### config.mk
export PLATFORM = ihp-sg13g2
export DESIGN_NAME = seg_scan_ctrl
export DESIGN_NICKNAME = d
export VERILOG_FILES = /design/src/rtl/seg_pkg.sv /design/src/rtl/seg_lz_mask.sv /design/src/rtl/seg_scan_ctrl.sv
export SDC_FILE = /design/constraint.sdc
export NUM_CORES = 1
export LEC_CHECK = 0
export ABC_AREA = 1
export BUFFER_PORTS_ARGS = -buffer_cell sg13g2_buf_2
export CAP_MARGIN = 40
export CORE_UTILIZATION = 36
export DETAILED_ROUTE_END_ITERATION = 7
export PLACE_DENSITY_LB_ADDON = 0.15
export SYNTH_ARGS = -nofsm -noshare
export SYNTH_HDL_FRONTEND = slang
export SYNTH_HIERARCHICAL = 1
export SYNTH_SLANG_ARGS = --single-unit
### constraint.sdc
create_clock -name clk -period 2.5 [get_ports clk]
set_input_delay 0.5 -clock clk [delete_from_list [all_inputs] [get_ports clk]]
set_output_delay 0.5 -clock clk [all_outputs]
set_load 0.05 [all_outputs]
### src/rtl/seg_pkg.sv
// seg_pkg: shared constants and helpers for the multiplexed 7-segment scanner.
package seg_pkg;

    // Widest display the scanner supports; enable patterns are sliced from this.
    localparam int MAX_DIGITS = 8;

    // Common-anode enables are active-low, so "all off" is all ones.
    localparam logic [MAX_DIGITS-1:0] AN_OFF = 8'hFF;

    // Decimal point pin is active-low as well.
    localparam logic DP_OFF = 1'b1;

    // Nibble presented to the segment decoder while nothing has been scanned yet.
    localparam logic [3:0] BLANK_NIBBLE = 4'h0;

    // Clock cycles in one complete scan frame.
    function automatic int frame_len(input int digits, input int pwm_bits, input int div);
        return digits * (32'd1 << pwm_bits) * div;
    endfunction

endpackage

### src/rtl/seg_lz_mask.sv
// seg_lz_mask: flags leading-zero digits that should stay dark.
// A digit is "significant" when it is nonzero or carries a decimal point;
// everything above the highest significant digit is blanked, and the
// least significant digit is always shown so an all-zero value reads "0".
module seg_lz_mask
    import seg_pkg::*;
#(
    parameter int DIGITS = 4
) (
    input  logic [4*DIGITS-1:0] data,
    input  logic [DIGITS-1:0]   dp,
    input  logic                blank_lz,
    output logic [DIGITS-1:0]   blank_mask
);

    logic [DIGITS-1:0] sig_s;
    logic [DIGITS-1:0] raw_mask_s;
    logic              leading_s;

    // Walk from the most significant digit down until a significant digit stops the blanking.
    always_comb begin
        sig_s      = {DIGITS{1'b0}};
        raw_mask_s = {DIGITS{1'b0}};
        leading_s  = blank_lz;
        for (int k = DIGITS - 1; k >= 0; k--) begin
            sig_s[k] = (data[4*k +: 4] != 4'h0) || dp[k];
            if (leading_s && !sig_s[k]) begin
                raw_mask_s[k] = 1'b1;
            end else begin
                leading_s = 1'b0;
            end
        end
        // Digit 0 always survives so a zero value is still visible.
        blank_mask = raw_mask_s & ~{{(DIGITS-1){1'b0}}, 1'b1};
    end

endmodule

### src/rtl/seg_scan_ctrl.sv
// seg_scan_ctrl: time-multiplexed N-digit 7-segment driver with PWM brightness,
// leading-zero blanking, per-digit blink and frame-aligned shadow loading.
// fnum feeds the hex-to-segment decoder; an and point drive the pins directly.
module seg_scan_ctrl
    import seg_pkg::*;
#(
    parameter int DIGITS     = 4,
    parameter int PWM_BITS   = 4,
    parameter int DIV        = 1,
    parameter int BLINK_BITS = 6
) (
    input  logic                  clk,
    input  logic                  rst,
    input  logic [4*DIGITS-1:0]   data,
    input  logic [DIGITS-1:0]     dp_mask,
    input  logic [DIGITS-1:0]     blink_mask,
    input  logic [PWM_BITS-1:0]   bright,
    input  logic                  blank_lz,
    input  logic                  load,
    output logic [DIGITS-1:0]     an,
    output logic [3:0]            fnum,
    output logic                  point,
    output logic                  frame_done
);

    localparam int IDX_W = (DIGITS > 1) ? $clog2(DIGITS) : 1;
    localparam int DIV_W = (DIV > 1) ? $clog2(DIV) : 1;

    localparam logic [IDX_W-1:0]    IDX_LAST  = IDX_W'(DIGITS - 1);
    localparam logic [DIV_W-1:0]    DIV_LAST  = DIV_W'(DIV - 1);
    localparam logic [PWM_BITS-1:0] SLOT_LAST = {PWM_BITS{1'b1}};

    // Timebase and scan position
    logic [DIV_W-1:0]      div_cnt_q,   div_cnt_d;
    logic [PWM_BITS-1:0]   slot_cnt_q,  slot_cnt_d;
    logic [IDX_W-1:0]      idx_q,       idx_d;
    logic [BLINK_BITS-1:0] blink_cnt_q, blink_cnt_d;

    // Pending (written by load) and active (displayed) shadows
    logic [4*DIGITS-1:0]   pend_data_q,  pend_data_d;
    logic [DIGITS-1:0]     pend_dp_q,    pend_dp_d;
    logic [DIGITS-1:0]     pend_blink_q, pend_blink_d;
    logic [4*DIGITS-1:0]   act_data_q,   act_data_d;
    logic [DIGITS-1:0]     act_dp_q,     act_dp_d;
    logic [DIGITS-1:0]     act_blink_q,  act_blink_d;

    // Registered outputs
    logic [DIGITS-1:0]     an_q,         an_d;
    logic [3:0]            fnum_q,       fnum_d;
    logic                  point_q,      point_d;
    logic                  frame_done_q, frame_done_d;

    // Decode helpers
    logic                  tick_s;
    logic                  slot_wrap_s;
    logic                  boundary_s;
    logic [DIGITS-1:0]     lz_mask_s;
    logic [3:0]            cur_digit_s;
    logic                  cur_dp_s;
    logic                  cur_blink_s;
    logic                  cur_lz_s;
    logic                  pwm_on_s;
    logic                  blink_off_s;
    logic                  lit_s;
    logic [DIGITS-1:0]     sel_s;

    seg_lz_mask #(
        .DIGITS     (DIGITS)
    ) u_lz_mask (
        .data       (act_data_q),
        .dp         (act_dp_q),
        .blank_lz   (blank_lz),
        .blank_mask (lz_mask_s)
    );

    // Prescaler, PWM slot counter, digit index and per-frame blink counter.
    always_comb begin
        tick_s      = (div_cnt_q == DIV_LAST);
        slot_wrap_s = tick_s && (slot_cnt_q == SLOT_LAST);
        boundary_s  = slot_wrap_s && (idx_q == IDX_LAST);

        if (tick_s) begin
            div_cnt_d  = {DIV_W{1'b0}};
            slot_cnt_d = slot_cnt_q + PWM_BITS'(1);
        end else begin
            div_cnt_d  = div_cnt_q + DIV_W'(1);
            slot_cnt_d = slot_cnt_q;
        end

        if (slot_wrap_s) begin
            if (idx_q == IDX_LAST) begin
                idx_d = {IDX_W{1'b0}};
            end else begin
                idx_d = idx_q + IDX_W'(1);
            end
        end else begin
            idx_d = idx_q;
        end

        if (boundary_s) begin
            blink_cnt_d = blink_cnt_q + BLINK_BITS'(1);
        end else begin
            blink_cnt_d = blink_cnt_q;
        end

        frame_done_d = boundary_s;
    end

    // Shadow loading: content only swaps at the frame boundary, and a load in
    // that very cycle bypasses the pending copy so it is not delayed a frame.
    always_comb begin
        if (load) begin
            pend_data_d  = data;
            pend_dp_d    = dp_mask;
            pend_blink_d = blink_mask;
        end else begin
            pend_data_d  = pend_data_q;
            pend_dp_d    = pend_dp_q;
            pend_blink_d = pend_blink_q;
        end

        if (boundary_s) begin
            if (load) begin
                act_data_d  = data;
                act_dp_d    = dp_mask;
                act_blink_d = blink_mask;
            end else begin
                act_data_d  = pend_data_q;
                act_dp_d    = pend_dp_q;
                act_blink_d = pend_blink_q;
            end
        end else begin
            act_data_d  = act_data_q;
            act_dp_d    = act_dp_q;
            act_blink_d = act_blink_q;
        end
    end

    // Decide whether the current digit is lit and form the pin values.
    always_comb begin
        cur_digit_s = act_data_q[{idx_q, 2'b00} +: 4];
        cur_dp_s    = act_dp_q[idx_q];
        cur_blink_s = act_blink_q[idx_q];
        cur_lz_s    = lz_mask_s[idx_q];

        // Slot 0 always passes, so even the lowest brightness is never fully dark.
        pwm_on_s    = (slot_cnt_q <= bright);
        blink_off_s = blink_cnt_q[BLINK_BITS-1] && cur_blink_s;
        lit_s       = pwm_on_s && !cur_lz_s && !blink_off_s;

        sel_s        = {DIGITS{1'b0}};
        sel_s[idx_q] = 1'b1;

        // The decoder keeps seeing the digit value even while the digit is dark.
        fnum_d = cur_digit_s;

        if (lit_s) begin
            an_d    = ~sel_s;
            point_d = ~cur_dp_s;
        end else begin
            an_d    = AN_OFF[DIGITS-1:0];
            point_d = DP_OFF;
        end
    end

    // Scan counters and shadow registers.
    always_ff @(posedge clk or posedge rst) begin
        if (rst) begin
            div_cnt_q    <= {DIV_W{1'b0}};
            slot_cnt_q   <= {PWM_BITS{1'b0}};
            idx_q        <= {IDX_W{1'b0}};
            blink_cnt_q  <= {BLINK_BITS{1'b0}};
            pend_data_q  <= {(4*DIGITS){1'b0}};
            pend_dp_q    <= {DIGITS{1'b0}};
            pend_blink_q <= {DIGITS{1'b0}};
            act_data_q   <= {(4*DIGITS){1'b0}};
            act_dp_q     <= {DIGITS{1'b0}};
            act_blink_q  <= {DIGITS{1'b0}};
        end else begin
            div_cnt_q    <= div_cnt_d;
            slot_cnt_q   <= slot_cnt_d;
            idx_q        <= idx_d;
            blink_cnt_q  <= blink_cnt_d;
            pend_data_q  <= pend_data_d;
            pend_dp_q    <= pend_dp_d;
            pend_blink_q <= pend_blink_d;
            act_data_q   <= act_data_d;
            act_dp_q     <= act_dp_d;
            act_blink_q  <= act_blink_d;
        end
    end

    // Output registers, one cycle behind the scan counters.
    always_ff @(posedge clk or posedge rst) begin
        if (rst) begin
            an_q         <= AN_OFF[DIGITS-1:0];
            fnum_q       <= BLANK_NIBBLE;
            point_q      <= DP_OFF;
            frame_done_q <= 1'b0;
        end else begin
            an_q         <= an_d;
            fnum_q       <= fnum_d;
            point_q      <= point_d;
            frame_done_q <= frame_done_d;
        end
    end

    assign an         = an_q;
    assign fnum       = fnum_q;
    assign point      = point_q;
    assign frame_done = frame_done_q;

endmodule

==> results.json, run 1 <==
{
  "viasPerCell": 5.43,
  "cp_max_fo": 7,
  "synth_cell_type_count": 26,
  "clock_path_buffers": 2,
  "worst_setup_path_start_kind": "flop",
  "grt_use_total_pct": 4.98,
  "metal2Wirelength_um": 4550,
  "cts-root-buf": "buf_4",
  "cp_top_family": "simple AND/OR/NAND/NOR gates",
  "muxShareOfSynthArea_pct": 7.84,
  "outcome": "complete, but fails checks",
  "synth_comb_area_leader": "simple AND/OR/NAND/NOR gates",
  "hp-class": "reg2reg",
  "crit_path_end_kind": "flop",
  "grt_setup_unrepaired": "false",
  "syn_inst": 289,
  "port_buffers": 41,
  "clkTransAtPathRegs_ns": 0.03,
  "yosysTopAreaCellShare_pct": 61.7,
  "period_share_pct": 55.6,
  "cts-htree-levels": 4,
  "vias": 2010,
  "period_needed_ns": 1.39,
  "violations": "max-fanout violations",
  "pre_cts_ws_ns": 0.945,
  "fmax_mhz": 720,
  "synthFlopType": "dfrbpq_1",
  "dpl_cell_area_sq_um": 5890,
  "slowest_delay_ns": 0.25,
  "nWellTaps": 0,
  "post-cts-setup-buffers": 0,
  "slew_headroom_pct": 87.8,
  "drive_gt1_share_pct": 18.4,
  "synth_nets": 321,
  "synthToLayoutAreaGrowth_pct": 14.2,
  "drv_slew": 0,
  "p_leak_nw": 570,
  "synth.area.top_cells": "dfrbpq_1, mux2_1, nand2_1",
  "drt-wirelength-per-cell_um": 23.3,
  "max_slew.worst_pin.slew_ns": 0.306,
  "dp_hpwl_um": 6460,
  "synthXorXnorAreaFrac_pct": 1.83,
  "dr.pass1.iters": 5,
  "powerDensity_nw_per_um2": 371,
  "yosysMostFrequentCell": "dfrbpq_1",
  "grt_pass1_wl_um": 13900,
  "cts_made_buffers": 17,
  "place.gp.congestion": 0.477,
  "drt_iter0_drc": 85,
  "grt_overflow_total": 0,
  "peakVddDrop_v": 0.00435,
  "initial_core_util_pct": 37.1,
  "drv_fanout": 1,
  "synth_compound_area_share_pct": 6.76,
  "synth_common_cells": "dfrbpq_1, nand2_1, inv_1",
  "die-area_sq_um": 25300,
  "critPathBufInv": 3,
  "synth_top_area_cell": "dfrbpq_1",
  "diodes": 0,
  "routed.top_layer": "Metal4",
  "synth-seq-cells": 70,
  "clk_latency_ns": 0.33,
  "synthSimpleGateAreaFrac_pct": 14.1,
  "drc_errors": 0,
  "setup_viol": 0,
  "core_area_sq_um": 15000,
  "grt_pass1_vias": 2234,
  "setup.worst_path.class": "reg2reg",
  "arrival_ns": 1.58,
  "critPathMostFrequentCell": "buf_1",
  "cts_sinks": 70,
  "grt_antenna_before_repair": 0,
  "hold_buffers": 0,
  "fin_util_pct": 42.3,
  "drt_wl_total_um": 8610,
  "required_ns": 2.70,
  "finalHoldViolations": 0,
  "slowest_stage": "dfrbpq_1",
  "wl_metal3_um": 3990,
  "clock_skew_ns": 0.00435,
  "grt_max_degree": 17,
  "path_cells": "nand2_1, nor3_2, buf_1, buf_1, buf_1, nand2_1, o21ai_1",
  "syn-cell-area_sq_um": 5550,
  "nets": 394,
  "setup_slack_ns": 1.11,
  "drv_cap": 0,
  "fillers": 928,
  "synth_area_per_cell_sq_um": 19.2,
  "cts_resized": 0,
  "tns_ns": 0,
  "die_width_um": 159,
  "rows": 32,
  "ys_warn_count": 4,
  "io_pins": 42,
  "cts_tree": "built",
  "fin_area_sq_um": 6340,
  "wl_metal4_um": 65,
  "die_h_um": 159,
  "ant_nets": 0,
  "synth-seq-area-share_pct": 61.7
}
==> cell type report <==
class	instances	area, sq um	area share (%)
Sequential cell	70	3430	54.1
Multi-Input combinational cell	167	1690	26.7
Timing Repair Buffer	64	539	8.50
Clock buffer	17	392	6.18
Inverter	41	225	3.55
Clock inverter	10	54.4	0.858
Tie cell	1	7.26	0.114
==> cell usage in the layout, fill, tap and decap left out <==
cell type  synthesis  routed
mux2_1            24      24
buf_4              0       1
nor2b_2            2       2
nand2_1           49      49
nor3_2             1       1
nor2b_1            7       7
o21ai_1           28      28
inv_2              1       1
nor2_1            17      17
nand2_2            2       2
tielo              1       1
xnor2_1            4       4
a21oi_1            5       5
nand3_1            5       5
nand2b_2           1       1
nor2_2             3       3
buf_1              1      23
buf_8              5      16
xor2_1             3       3
buf_2              3      41
nor4_1             1       1
nor3_1             5       5
a22oi_1            7       7
inv_1             40      50
dfrbpq_1          70      70
nand2b_1           3       3
==> path summary, 6_finish.rpt <==
kind / start / end / slack (ns) / cells after the start
worst max-delay path: idx_q[1] / act_dp_q[3] / 1.11 / 7
worst min-delay path: blink_cnt_q[2] / blink_cnt_q[2] / 0.27 / 1
worst max register to register: idx_q[1] / act_dp_q[3] / 1.11 / 7
worst min register to register: blink_cnt_q[2] / blink_cnt_q[2] / 0.27 / 1
max in group asynchronous: rst / act_data_q[0] / 1.44 / 4
min in group asynchronous: rst / pend_data_q[1] / 0.50 / 2
==> flip-flops by register name (all words and copies together), names as in the netlist <==
| register | cells |
|---|---|
| fnum | 4 |
| an | 4 |
| pend_data_q | 16 |
| blink_cnt_q | 6 |
| act_dp_q | 4 |
| frame_done | 1 |
| act_data_q | 16 |
| slot_cnt_q | 4 |
| pend_dp_q | 4 |
| pend_blink_q | 4 |
| point | 1 |
| idx_q | 2 |
| act_blink_q | 4 |
==> power breakdown <==
group          internal (mW)  switching (mW)
combinational         0.0394          0.0359
sequential              1.47         0.00591
clock                  0.494           0.309
total                   2.00           0.351
==> worst register-to-register path, delay by kind of cell (launching register included) <==
kind / cells / stage delay, ns
compound gates: 1 / 0.05
buf+inv: 3 / 0.46
simple gates: 3 / 0.49
flops: 1 / 0.25
==> cells by family (layout without fill, tap and decap cells) <==
group | after synthesis | count (layout)
buf+inv | 51 | 132
simple gates | 96 | 96
flops | 70 | 70
compound gates | 40 | 40
xor+xnor | 7 | 7
mux | 24 | 24
other cells | 1 | 1
==> per-stage QoR <==
| stage | total power, mW | cells | hold slack (ns) |
|---|---|---|---|
| 6_report | 2.36 | 370 | 0.275 |
| 5_1_grt | 2.44 | 370 | 0.298 |
| 4_1_cts | 2.38 | 370 | 0.280 |
| 3_5_place_dp | 1.57 | 343 | 0.267 |
| 3_3_place_gp | 1.57 | 343 | 0.269 |
| 2_1_floorplan | 1.54 | 289 | 0.254 |
==> layer usage <==
metal | up-vias | global-route usage [%]
Metal5 | - | 0
Metal2 | 866 | 12.0
Metal3 | 12 | 8.35
Metal1 | 1132 | -
Metal4 | 0 | 0
No activity file was read; power rests on OpenSTA's default activity.
==> run 2: changes to the inputs <==
==> constraint.sdc (replaced) <==
create_clock -name clk -period 1.16 [get_ports clk]
set_input_delay 0.232 -clock clk [delete_from_list [all_inputs] [get_ports clk]]
set_output_delay 0.232 -clock clk [all_outputs]
set_load 0.05 [all_outputs]
==> results.json, run 2 (same netlist as run 1, synthesis figures left out) <==
{
  "fmax_mhz": 978,
  "grt_setup_unrepaired": "false",
  "worst_setup_path_start_kind": "flop",
  "core_area_sq_um": 15000,
  "clkTransAtPathRegs_ns": 0.03,
  "place.gp.congestion": 0.476,
  "path_cells": "nand3_1, nor3_2, buf_2, buf_8, buf_2, nand2_1, o21ai_1",
  "grt_max_degree": 17,
  "drc_errors": 0,
  "cp_max_fo": 8,
  "slowest_delay_ns": 0.21,
  "setup.worst_path.class": "reg2reg",
  "dpl_cell_area_sq_um": 6080,
  "drt_iter0_drc": 95,
  "p_switching_mw": 0.755,
  "grt_antenna_before_repair": 0,
  "combPwrFrac_pct": 3.5,
  "tns_ns": 0,
  "nWellTaps": 0,
  "port_buffers": 41,
  "critPathBufInv": 3,
  "p_clk_share_pct": 33.9,
  "dr.pass1.iters": 4,
  "grt_use_total_pct": 4.85,
  "setup_viol": 0,
  "slew_headroom_pct": 89.9,
  "drv_cap": 0,
  "ant_nets": 0,
  "nets": 404,
  "cp_top_family": "buffers and inverters",
  "drt_wl_total_um": 8470,
  "diodes": 0,
  "powerDensity_nw_per_um2": 779,
  "fin_area_sq_um": 6530,
  "cts-root-buf": "buf_4",
  "fillers": 920,
  "p_leak_nw": 563,
  "max_slew.worst_pin.slew_ns": 0.253,
  "post-cts-setup-buffers": 0,
  "switching_share_pct": 14.8,
  "hold_buffers": 0,
  "initial_core_util_pct": 37.1,
  "mostFrequentLayoutCells": "dfrbpq_1, buf_2, inv_1, nand2_1, o21ai_1",
  "metal2Wirelength_um": 4540,
  "outcome": "complete, but fails checks",
  "sequentialPowerShare_pct": 62.6,
  "finalPower_mw": 5.09,
  "largest_registers": "act_data_q x16, pend_data_q x16, blink_cnt_q x6",
  "layout_commonest_cell": "dfrbpq_1",
  "clk_latency_ns": 0.33,
  "die_width_um": 159,
  "clock_path_buffers": 2,
  "cts_sinks": 70,
  "io_pins": 42,
  "vias": 2077,
  "cts_tree": "built",
  "period_share_pct": 88.1,
  "die-area_sq_um": 25300,
  "drv_slew": 0,
  "drive_gt1_share_pct": 22.6,
  "clock_skew_ns": 0.00465,
  "slowest_stage": "dfrbpq_1",
  "arrival_ns": 1.23,
  "required_ns": 1.37,
  "grt_overflow_total": 0,
  "violations": "max-fanout violations",
  "wl_metal3_um": 3890,
  "cts_resized": 0,
  "rows": 32,
  "crit_path_end_kind": "flop",
  "intPower_mw": 4.33,
  "critPathMostFrequentCell": "buf_2",
  "drt-wirelength-per-cell_um": 22.3,
  "synthToLayoutAreaGrowth_pct": 17.6,
  "fin_util_pct": 43.6,
  "drv_fanout": 1,
  "dp_hpwl_um": 6630,
  "wl_metal4_um": 46,
  "die_h_um": 159,
  "cts-htree-levels": 4,
  "period_needed_ns": 1.02,
  "peakVddDrop_v": 0.00809,
  "finalHoldViolations": 0,
  "cts_made_buffers": 17,
  "grt_pass1_wl_um": 13800,
  "hp-class": "in2reg",
  "viasPerCell": 5.47,
  "grt_pass1_vias": 2301
}
run 2: worst paths after layout:
check / start / end / slack, ns / cells past startpoint
worst min-delay path: data[6] / pend_data_q[6] / 0.11 / 2
worst min register to register: blink_cnt_q[2] / blink_cnt_q[2] / 0.28 / 1
min in group asynchronous: rst / act_data_q[1] / 0.17 / 2
max in group asynchronous: rst / pend_data_q[12] / 0.63 / 4
worst max-delay path: slot_cnt_q[1] / act_data_q[8] / 0.14 / 7
worst max register to register: slot_cnt_q[1] / act_data_q[8] / 0.14 / 7
run 2: power by group through the flow:
| stage | Clock [mW] | Sequential [mW] | Combinational (mW) |
|---|---|---|---|
| final | 1.73 | 3.18 | 0.178 |
| after global routing | 1.88 | 3.18 | 0.198 |
| after CTS | 1.76 | 3.18 | 0.183 |
| after detailed placement | 0 | 3.21 | 0.182 |
| after global placement | 0 | 3.21 | 0.182 |
| after floorplan | 0 | 3.21 | 0.101 |
run 2: stage by stage:
| stage | setup WS (ns) | cells | hold WS (ns) |
|---|---|---|---|
| 6_report | 0.138 | 380 | 0.107 |
| 5_1_grt | 0.0384 | 380 | 0.0787 |
| 4_1_cts | 0.0929 | 380 | 0.0955 |
| 3_5_place_dp | 0.118 | 353 | 0.269 |
| 3_3_place_gp | 0.128 | 353 | 0.272 |
| 2_1_floorplan | 0.113 | 289 | 0.254 |
run 2: cell type report:
class | instances | area [sq um] | area share [%]
multi-input cells | 167 | 1690 | 26.0
repair buffers | 74 | 726 | 11.1
inverters | 41 | 227 | 3.47
tie cells | 1 | 7.26 | 0.111
flip-flops and latches | 70 | 3430 | 52.5
clock buffers | 17 | 392 | 6.00
clock inverters | 10 | 54.4 | 0.834
run 2: routing by layer:
metal	vias to the layer above	part of all wire, %	GRT usage [%]
Metal2	913	54	11.6
Metal5	-	0	0
Metal3	13	46	8.19
Metal1	1151	-	-
Metal4	0	0.54	0
==> run 3: changes to the inputs <==
--- a/config.mk
+++ b/config.mk
@@ -5,7 +5,6 @@
 export SDC_FILE = /design/constraint.sdc
 export NUM_CORES = 1
 export LEC_CHECK = 0
-export ABC_AREA = 1
 export BUFFER_PORTS_ARGS = -buffer_cell sg13g2_buf_2
 export CAP_MARGIN = 40
 export CORE_UTILIZATION = 36
==> constraint.sdc (replaced) <==
create_clock -name clk -period 1 [get_ports clk]
set_input_delay 0.2 -clock clk [delete_from_list [all_inputs] [get_ports clk]]
set_output_delay 0.2 -clock clk [all_outputs]
set_load 0.05 [all_outputs]
==> results.json, run 3 <==
{
  "grt_max_degree": 17,
  "period_needed_ns": 0.984,
  "cp_max_fo": 5,
  "dp_hpwl_um": 6250,
  "cts_sinks": 70,
  "drt_wl_total_um": 8150,
  "wl_metal4_um": 2,
  "synth_top_area_cell": "dfrbpq_1",
  "yosysMostFrequentCell": "dfrbpq_1",
  "ant_nets": 0,
  "grt_pass1_vias": 2088,
  "grt_pass1_wl_um": 12800,
  "tns_ns": 0,
  "rows": 31,
  "clk_latency_ns": 0.33,
  "die-area_sq_um": 24600,
  "fmax_mhz": 1020,
  "io_pins": 42,
  "grt_use_total_pct": 4.85,
  "clock_path_buffers": 2,
  "drv_slew": 0,
  "clock_skew_ns": 0.00367,
  "fin_area_sq_um": 6680,
  "hp-class": "in2reg",
  "diodes": 0,
  "hold_buffers": 0,
  "synthFlopType": "dfrbpq_1",
  "die_width_um": 157,
  "finalHoldViolations": 0,
  "fillers": 798,
  "slew_headroom_pct": 90.6,
  "max_slew.worst_pin.slew_ns": 0.235,
  "place.gp.congestion": 0.471,
  "outcome": "complete, but fails checks",
  "drt-wirelength-per-cell_um": 25.8,
  "yosysTopAreaCellShare_pct": 64.2,
  "dpl_cell_area_sq_um": 6090,
  "cts_made_buffers": 17,
  "period_share_pct": 98.4,
  "grt_antenna_before_repair": 0,
  "clkTransAtPathRegs_ns": 0.03,
  "synth-seq-area-share_pct": 64.2,
  "crit_path_end_kind": "flop",
  "metal2Wirelength_um": 4310,
  "synth_common_cells": "dfrbpq_1, mux2_1, mux2_2",
  "powerDensity_nw_per_um2": 911,
  "drc_errors": 0,
  "grt_overflow_total": 0,
  "wl_metal3_um": 3830,
  "drv_cap": 0,
  "die_h_um": 157,
  "peakVddDrop_v": 0.00541,
  "vias": 1786,
  "viasPerCell": 5.65,
  "ys_warn_count": 4,
  "cts_tree": "built",
  "synth-seq-cells": 70,
  "synthToLayoutAreaGrowth_pct": 25.0,
  "core_area_sq_um": 14200,
  "drv_fanout": 1,
  "drive_gt1_share_pct": 35.4,
  "setup_viol": 0,
  "worstHoldPathCells": 2,
  "required_ns": 1.21,
  "layout_commonest_cell": "dfrbpq_1",
  "worst-r2r-cell-count": 6,
  "cts-root-buf": "buf_4",
  "p_leak_nw": 521,
  "dr.pass1.iters": 4,
  "port_buffers": 41,
  "largest_registers": "act_data_q x16, pend_data_q x16, blink_cnt_q x6",
  "worst_setup_path_start_kind": "flop",
  "initial_core_util_pct": 37.5,
  "synth.area.top_cells": "dfrbpq_1, mux2_1, mux2_2",
  "syn-cell-area_sq_um": 5340,
  "cts-htree-levels": 4,
  "nets": 340,
  "arrival_ns": 1.20,
  "synth_nets": 239,
  "setup.worst_path.class": "reg2reg",
  "mostFrequentLayoutCells": "dfrbpq_1, buf_2, mux2_1, buf_1, buf_8",
  "syn_inst": 207,
  "grt_setup_unrepaired": "true",
  "violations": "max-fanout violations",
  "nWellTaps": 0,
  "drt_iter0_drc": 82,
  "synth_cell_type_count": 28,
  "synth_area_per_cell_sq_um": 25.8
}
==> run 3: changes by cell type in the layout (fill, tap and decap cells not counted), sizes merged, moves of 4 or more <==
cell / previous run / this run
mux4: 0 / 4
nand2: 51 / 8
nand2b: 4 / 8
mux2: 24 / 49
inv: 51 / 21
a22oi: 7 / 1
nor2: 20 / 6
o21ai: 28 / 1
buf: 91 / 108
nor3: 6 / 2
nand4: 0 / 5
nor2b: 9 / 4
==> run 3: routing by layer <==
metal	vias to the layer above	GRT usage [%]	share of wire, %
Metal1	993	-	-
Metal5	-	0	0
Metal3	2	8.48	47
Metal4	0	0	0.025
Metal2	791	11.2	53
==> run 3: through the flow <==
stage	setup slack (ns)	instances	util (%)	hold slack [ns]	total power, mW
4_1_cts	-0.0259	312	46.4	0.0650	6.13
3_3_place_gp	-0.0405	281	42.8	0.274	4.14
3_5_place_dp	-0.0423	281	42.8	0.275	4.14
2_1_floorplan	-0.0325	207	-	0.258	4.03
5_1_grt	-0.0596	316	46.9	0.0564	6.29
6_report	0.0164	316	46.9	0.0789	6.09
==> run 3: logic make-up after synthesis <==
family                    count (synthesis)  synth area share, %
buffers and inverters                    20                 3.29
and+or+nand+nor                          43                 7.64
muxes                                    53                 20.0
AOI/OAI and AO/OA                         9                 1.77
xor gates and xnor gates                 11                 2.99
DFF                                      70                 64.2
other                                     1                0.136
==> run 3: critical path, cell delays in order (launching register included) <==
cell and delay, ns:
dfrbpq_2 0.19, nand4_1 0.17, nor2_2 0.09, buf_2 0.10, buf_8 0.08, buf_1 0.07
mux2_2 0.17
==> run 3: power by group <==
group / switching, mW / internal (mW) / total [mW]
sequential: 0.0144 / 3.86 / 3.87
combinational: 0.106 / 0.125 / 0.232
clock: 0.751 / 1.23 / 1.98
==> run 3: area by class of cell <==
type / count / area (sq um) / share of cell area, %
multi-input cells: 116 / 1750 / 26.2
repair buffers: 91 / 973 / 14.6
flip-flops and latches: 70 / 3440 / 51.5
clock inverters: 10 / 54.4 / 0.815
tie cells: 1 / 7.26 / 0.109
clock buffers: 17 / 392 / 5.87
inverters: 11 / 65.3 / 0.978
==> run 3: what timing repair did <==
| item | in CTS | in global routing |
|---|---|---|
| resized for setup | 3 | 10 |
| setup buffers | 4 | 4 |
| setup endpoints to repair | 21 | 30 |
| pin swaps | 5 | 5 |
==> run 3: path summary, 6_finish.rpt <==
kind	startpoint	slack, ns	to
min in group asynchronous	rst	0.11	pend_data_q[5]
hold / removal	data[11]	0.08	pend_data_q[11]
setup reg to reg	slot_cnt_q[3]	0.02	act_data_q[3]
hold reg to reg	blink_cnt_q[4]	0.28	blink_cnt_q[4]
max in group asynchronous	rst	0.58	act_dp_q[0]
setup / recovery	slot_cnt_q[3]	0.02	act_data_q[3]
